<file path="config.mk">
export PLATFORM = asap7
export DESIGN_NAME = register_writeback
export DESIGN_NICKNAME = d
export VERILOG_FILES = /design/src/rtl/register_writeback.sv
export SDC_FILE = /design/constraint.sdc
export NUM_CORES = 2
export LEC_CHECK = 0
export BUFFER_PORTS_ARGS = -buffer_cell BUFx2_ASAP7_75t_R
export CELL_PAD_IN_SITES_DETAIL_PLACEMENT = 1
export CELL_PAD_IN_SITES_GLOBAL_PLACEMENT = 1
export CORE_MARGIN = 1
export CORE_UTILIZATION = 44
export CORNER = TC
export CTS_CLUSTER_DIAMETER = 30
export DETAILED_ROUTE_END_ITERATION = 6
export PLACE_DENSITY = 0.81
export SLEW_MARGIN = 10
export SYNTH_ARGS = -nofsm -noshare
export SYNTH_HDL_FRONTEND = slang
export SYNTH_SLANG_ARGS = --single-unit
</file>
<file path="constraint.sdc">
# times in ps, capacitances in fF
create_clock -name clk -period 600 [get_ports clk]
set_clock_uncertainty 15 [all_clocks]
set_input_delay 120 -clock clk [delete_from_list [all_inputs] [get_ports clk]]
set_output_delay 120 -clock clk [all_outputs]
set_load 2 [all_outputs]
</file>
<file path="src/rtl/register_writeback.sv">
// register_writeback
//   Architectural register file (32 x DATA_W) and write-back commit stage of the
//   MIPS datapath, with a per-register pending-write scoreboard for decode stalls.
//
// Ports
//   clk          rising-edge clock
//   reset        synchronous, active-high reset
//   issue_valid  decode issues an instruction writing issue_rd
//   issue_rd     destination register of the issuing instruction
//   issue_ready  issue may be accepted this cycle
//   wb_valid     write-back result present this cycle
//   wb_rd        write-back destination register
//   wb_data      write-back value
//   out_register full register array to the read stage (r0 reads as 0)
//   pending      bit i set while register i has outstanding writes
//   wb_error     sticky: a write-back hit a register with no outstanding write
module register_writeback #(
    parameter int unsigned DATA_W    = 32,
    parameter int unsigned CNT_W     = 2,
    parameter bit          WB_BYPASS = 1'b1
) (
    input  logic              clk,
    input  logic              reset,
    input  logic              issue_valid,
    input  logic [4:0]        issue_rd,
    output logic              issue_ready,
    input  logic              wb_valid,
    input  logic [4:0]        wb_rd,
    input  logic [DATA_W-1:0] wb_data,
    output logic [DATA_W-1:0] out_register [32],
    output logic [31:0]       pending,
    output logic              wb_error
);

    localparam logic [CNT_W-1:0] CntMax = '1;
    localparam logic [CNT_W-1:0] CntOne = CNT_W'(1);

    logic [DATA_W-1:0] regs_q  [32];
    logic [CNT_W-1:0]  count_q [32];
    logic [CNT_W-1:0]  count_d [32];
    logic              wb_error_q;
    logic              wb_error_d;
    logic              issue_acc;
    logic              wb_hit;

    // Ready looks only at the current count; a same-cycle write-back does not
    // free a slot until the next cycle.
    assign issue_ready = (issue_rd == 5'd0) || (count_q[issue_rd] != CntMax);
    assign issue_acc   = issue_valid && issue_ready;
    assign wb_hit      = wb_valid && (wb_rd != 5'd0);

    always_comb begin
        for (int i = 0; i < 32; i++) begin
            count_d[i] = count_q[i];
            if (i != 0) begin
                logic inc;
                logic dec;
                inc = issue_acc && (issue_rd == 5'(i));
                // Decrement gated at zero so a spurious write-back cannot wrap.
                dec = wb_hit && (wb_rd == 5'(i)) && (count_q[i] != '0);
                if (inc && !dec) begin
                    count_d[i] = count_q[i] + CntOne;
                end else if (dec && !inc) begin
                    count_d[i] = count_q[i] - CntOne;
                end
            end
        end
    end

    assign wb_error_d = wb_error_q || (wb_hit && (count_q[wb_rd] == '0));

    always_ff @(posedge clk) begin
        if (reset) begin
            for (int i = 0; i < 32; i++) begin
                regs_q[i]  <= '0;
                count_q[i] <= '0;
            end
            wb_error_q <= 1'b0;
        end else begin
            if (wb_hit) begin
                regs_q[wb_rd] <= wb_data;
            end
            for (int i = 0; i < 32; i++) begin
                count_q[i] <= count_d[i];
            end
            wb_error_q <= wb_error_d;
        end
    end

    always_comb begin
        for (int i = 0; i < 32; i++) begin
            out_register[i] = regs_q[i];
            if (WB_BYPASS && wb_hit && (wb_rd == 5'(i))) begin
                out_register[i] = wb_data;
            end
            pending[i] = (count_q[i] != '0);
        end
        out_register[0] = '0;
        pending[0]      = 1'b0;
    end

    assign wb_error = wb_error_q;

endmodule

</file>
-- Word level (Yosys, flattened, before mapping)
Memory sizes are Yosys's and may differ from the RTL's.
Cells that the tools add are included.
- memories: 2
- RAM bits: 1088
- register bits: 1
- output and inout bits: 1058
- bits in latches: 0
- ROM bits: 0
- bits of input ports: 46
- reduce and logical (&&, ||, !) cells: 258
- add/subtract/negate cells: 62
- bitwise operators: 32
- magnitude comparators: 0
- equal/unequal tests: 64
- shifts and indexed selects: 0
- multiplexer cells: 134
- divide/modulo/power cells: 0
- multiply operators: 0
- memories (memory ; depth ; bits a word ; read ports ; clocked after Yosys merged registers in ; wr ports ; line ; source):
    regs_q ; 32 ; 32 ; 31 ; 0 ; 32 ; 38 ; logic [DATA_W-1:0] regs_q [32];
    count_q ; 32 ; 2 ; 33 ; 0 ; 32 ; 39 ; logic [CNT_W-1:0] count_q [32];
- operators with widths (cell ; number):
    32-bit 2-to-1 mux ; 32
    2-bit 2-to-1 mux ; 94
    5-bit == test, second input constant ; 32
    1-bit logical AND ; 158
    5-bit by 4-bit == test with 1-bit output, second input constant ; 16
    2-bit by 1-bit adder with 2-bit output, second input constant ; 31
    1-bit logical NOT ; 62
    2-bit nonzero test ; 31
    2-bit by 1-bit subtractor with 2-bit output, second input constant ; 31
    5-bit by 3-bit == test with 1-bit output, second input constant ; 8
    1-bit bitwise OR ; 32
    32-bit OR reduction ; 1
    5-bit by 2-bit == test with 1-bit output, second input constant ; 4
    5-bit by 1-bit == test with 1-bit output, second input constant ; 2
    1-bit 2-to-1 mux ; 7
    5-bit logical NOT ; 1
    5-bit 2-to-1 mux ; 1
    5-bit nonzero test ; 1
    2-bit logical NOT ; 1
    1-bit logical OR ; 2
    2-bit inequality test, second input constant ; 1
    2-bit AND reduction ; 1
    0-bit inequality test ; 1

-- Depth between registers and ports, before layout
An unclocked memory read counts as a cell.
- depth after elaboration: 10
- mapped depth: 12
- depth with buffers taken out: 8

-- Worst setup path after synthesis
Ideal clock, no wire load.
- path kind: input port to output port
- start point: input port wb_rd[0]
- end point: output port out_register[933] (netlist name)
- data arrival time: 377.4 ps
- required time: 465.0 ps
- cell stages on the path: 9
- buffers on the path: 4
- setup slack: 87.6 ps
- path through: BUFx2 -> INVx1 -> AND2x2 -> BUFx2 -> NAND2x1 -> BUFx2 -> BUFx2 -> NAND2x1 -> OA21x2
- RTL lines (what ; line ; source):
    start: declaration ; 28 ; input logic [4:0] wb_rd,
    end: declaration ; 30 ; output logic [DATA_W-1:0] out_register [32],

==> impl_metrics.sql <==
INSERT INTO impl_metrics (metric_group, metric, value, unit) VALUES
('grt', 'via_count_of_the_first_global_routing_pass', '45616', ''),
('power', 'ir_worst_vdd', '2.82', 'mV'),
('synth', 'synthTopCellsByArea', 'DFFHQNx1, OA21x2, NAND2x1', ''),
('power', 'design_power_total', '0.00426', 'W'),
('clocking', 'hold_buffers', '0', ''),
('grt', 'global_route.usage.m2', '33.2', '%'),
('timing', 'layout_min_cycle_time', '572', 'ps'),
('worst_setup_path', 'worstPathMaxFanout', '21', ''),
('timing', 'worst_pin_slew', '252', 'ps'),
('grt', 'first_pass_grt_wire_length', '31.2', 'mm'),
('clocking', 'clk-insertion-delay-late', '113', 'ps'),
('synth', 'avgSynthCellArea', '0.131', 'µm²'),
('clocking', 'clock-root-buffer', 'BUFx8', ''),
('timing', 'hold_violations', '0', ''),
('worst_setup_path', 'crit_path_end_kind', 'output port', ''),
('synth', 'post-synth-top-area-cell', 'DFFHQNx1', ''),
('layout', 'fin_nets', '6173', ''),
('floorplanning', 'die_w', '41.7', 'µm'),
('power', 'power.static_leakage', '912', 'nW'),
('worst_setup_path', 'path_cells', 'BUFx2 > INVx1 > AND2x2 > NAND2x1 > BUFx6f > NAND2x1 > OA21x2 > BUFx2', ''),
('worst_setup_path', 'cp.arrival', '437', 'ps'),
('floorplanning', 'placeableCoreArea', '1560', 'µm²'),
('timing', 'worst_slew_margin_rel', '21.2', '%'),
('grt', 'grt_start_max_net_pins', '96', ''),
('synth', 'postSynthRegisterBits', '1055', ''),
('layout', 'area_growth_syn_to_layout', '14.7', '%'),
('placed_design', 'place.gp.congestion', '0.596', ''),
('worst_setup_path', 'cp_data_required_time', '465', 'ps'),
('worst_setup_path', 'crit_path_top_delay_cell', 'NAND2x1', ''),
('synth', 'synth.lib_cells_used.distinct', '32', ''),
('run_status', 'status', 'completed', ''),
('grt', 'm3_track_demand_over_resource_in_global_routing', '29.5', '%'),
('flow_run', 'maxCapViolCount', '0', ''),
('placed_design', 'post-place-ws', '34.0', 'ps'),
('synth', 'synth_cells', '5297', ''),
('timing', 'finalCritPeriodShare', '95.3', '%'),
('timing', 'timing_max_transition_violations_final', '0', ''),
('clocking', 'tritoncts', 'built', ''),
('synth', 'ys_seq_area_share', '44.3', '%'),
('clocking', 'numClockSinks', '1055', ''),
('placed_design', 'place.port_buffers', '1070', ''),
('grt', 'm4_resource_use_gr', '7.43', '%'),
('floorplanning', 'die_y', '41.7', 'µm'),
('synth', 'netlist_top_cells_count', 'OA21x2, NAND2x1, DFFHQNx1', ''),
('clocking', 'cts_inserted_buffers', '59', ''),
('clocking', 'clock_slew_at_the_register_clock_pins_of_the_worst_setup_and_hold_paths', '18', 'ps'),
('worst_setup_path', 'timing.critical_path.max_delay_family', 'simple AND/OR/NAND/NOR gates', ''),
('floorplanning', 'core.rowCount', '146', ''),
('layout', 'diodes', '0', ''),
('routing', 'routed_wire_length_per_instance', '3.46', 'µm'),
('timing', 'post-route-worst-setup-slack', '27.9', 'ps'),
('worst_setup_path', 'timing.setup.critical_path_class', 'input pin to output port', ''),
('timing', 'endpoints_failing_setup', '0', ''),
('clocking', 'cts_h_tree_depth', '2', ''),
('routing', 'viasPerCell', '8.03', ''),
('routing', 'dr.pass1.iters', '4', ''),
('synth', 'synthesis.area', '695', 'µm²'),
('floorplanning', 'die-area', '1740', 'µm²'),
('placed_design', 'place.detailed.hpwl', '16.1', 'mm'),
('routing', 'postRouteAntennaNets', '0', ''),
('routing', 'drc_errors_left', '0', ''),
('timing', 'fin_tns_setup', '0', 'ps'),
('synth', 'synth_top_flop_cell', 'DFFHQNx1', ''),
('grt', 'grt_busiest_layer', 'M2', ''),
('timing', 'fmax', '1750', 'MHz'),
('routing', 'postRouteWirelength', '22.6', 'mm'),
('worst_setup_path', 'critical_path.max_stage_delay', '87', 'ps'),
('routing', 'num_vias', '52510', ''),
('timing', 'rsz0062_at_grt', 'false', ''),
('grt', 'grt_overflow_total', '0', ''),
('worst_setup_path', 'worstPathBufferInverterCount', '4', ''),
('worst_hold_path', 'min_path_type', 'input pin to register', ''),
('floorplanning', 'initial_core_util', '44.4', '%'),
('synth', 'async_reset_ff_share', '0', '%'),
('worst_setup_path', 'critPathLaunchType', 'input pin', ''),
('floorplanning', 'ports', '1104', ''),
('grt', 'globalRouteTotalUtil', '14.9', '%'),
('routing', 'detail_route.iter0.violations', '1060', ''),
('synth', 'synth_top_cell_area_share', '44.3', '%'),
('power', 'power.density_cell_area', '5350', 'nW/µm²'),
('clocking', 'clock_tree_buffer_depth', '3', ''),
('synth', 'synth.most_common_cell', 'OA21x2', ''),
('layout', 'post_route_cells_drive_above_1_share', '56.7', '%'),
('synth', 'synthesis.yosys.warnings', '1', '');
placed cells by master (no fill, tap or decap), types with 2 or more instances in the layout:
| cell | n |
|---|---|
| AND4x1 | 5 |
| BUFx8 | 5 |
| BUFx4f | 7 |
| BUFx24 | 11 |
| OR2x2 | 6 |
| NOR2x1 | 10 |
| XOR2x2 | 17 |
| AND2x4 | 2 |
| DFFHQNx1 | 1055 |
| AOI21x1 | 33 |
| INVx6 | 2 |
| OR3x1 | 55 |
| AOI211x1 | 2 |
| INVx1 | 79 |
| AO221x1 | 3 |
| OA21x2 | 1136 |
| OAI21x1 | 161 |
| TIELOx1 | 33 |
| INVx3 | 2 |
| BUFx2 | 1080 |
| NAND2x1 | 1119 |
| BUFx10 | 17 |
| AND2x2 | 928 |
| OR4x1 | 8 |
| BUFx16f | 56 |
| XOR2x1 | 7 |
| OR5x1 | 3 |
| BUFx3 | 116 |
| AO21x1 | 67 |
| AND3x1 | 29 |
| BUFx6f | 70 |
| XNOR2x2 | 6 |
| INVx8 | 2 |
| OA211x2 | 33 |
per-layer routing:
layer	wire length, µm	vias up
M5	765	6
M1	-	18557
M2	8000	29729
M4	3420	721
M6	0	0
M3	10400	3497
M7	0	-
stage by stage:
stage | instances | cell area (µm²) | hold slack (ps) | utilization (%)
2_1_floorplan | 5329 | 696 | 36.9 | -
3_3_place_gp | 6432 | 768 | 38.7 | 49.1
3_5_place_dp | 6432 | 768 | 39.6 | 49.1
4_1_cts | 6542 | 797 | 26.5 | 50.9
5_1_grt | 6542 | 797 | 26.6 | 50.9
6_report | 6542 | 797 | 35.6 | 50.9
timing repair:
item	4_1_cts	5_1_grt
setup buffers	0	0
gates resized for setup	0	2
setup endpoints to repair	0	10
cell families (layout without fill, tap and decap cells):
kind of cell	count (synthesis)	after routing	synth area share (%)
buffers and inverters	605	1452	6.09
other	1	33	0.00630
DFF	1055	1055	44.3
xor gates and xnor gates	30	30	0.707
AOI/OAI and AO/OA	1439	1439	21.6
and+or+nand+nor	2167	2167	27.3
area by class of cell:
| cell class | count | area (µm²) |
|---|---|---|
| clock inverters | 10 | 1.82 |
| flip-flops and latches | 1055 | 308 |
| inverters | 80 | 3.54 |
| well taps | 366 | 10.7 |
| fillers | 10462 | 768 |
| multi-input cells | 3636 | 345 |
| repair buffers | 1262 | 100 |
| clock buffers | 100 | 26.8 |
| tie cells | 33 | 1.44 |
power breakdown:
| group | switching (W) | leakage [nW] | internal (W) |
|---|---|---|---|
| clock network | 0.000779 | 43.3 | 0.000954 |
| logic | 0.000240 | 638 | 0.000153 |
| registers | 0.0000138 | 231 | 0.00212 |
registers in the layout, summed over array words and instances (netlist names):
signal and count:
regs_q 992, count_q 62, wb_error 1
worst register-to-register path: stages (launching register included):
cell and delay (ps):
DFFHQNx1 71, AND2x2 33, AO21x1 22, OR4x1 38
OA211x2 40, AO22x1 31, BUFx3 37, NAND2x1 34
XNOR2x2 40, AND2x2 19
path summary, 6_finish.rpt:
kind                                    start                 to  slack [ps]  cells after the start
worst max-delay path                 wb_rd[0]  out_register[170]          28                      8
worst min-delay path                    reset       regs_q[3][1]          36                      3
worst max register to register  count_q[3][1]      count_q[7][0]         206                      9
worst min register to register       wb_error           wb_error          39                      1
No activity file was read; power rests on OpenSTA's default activity.
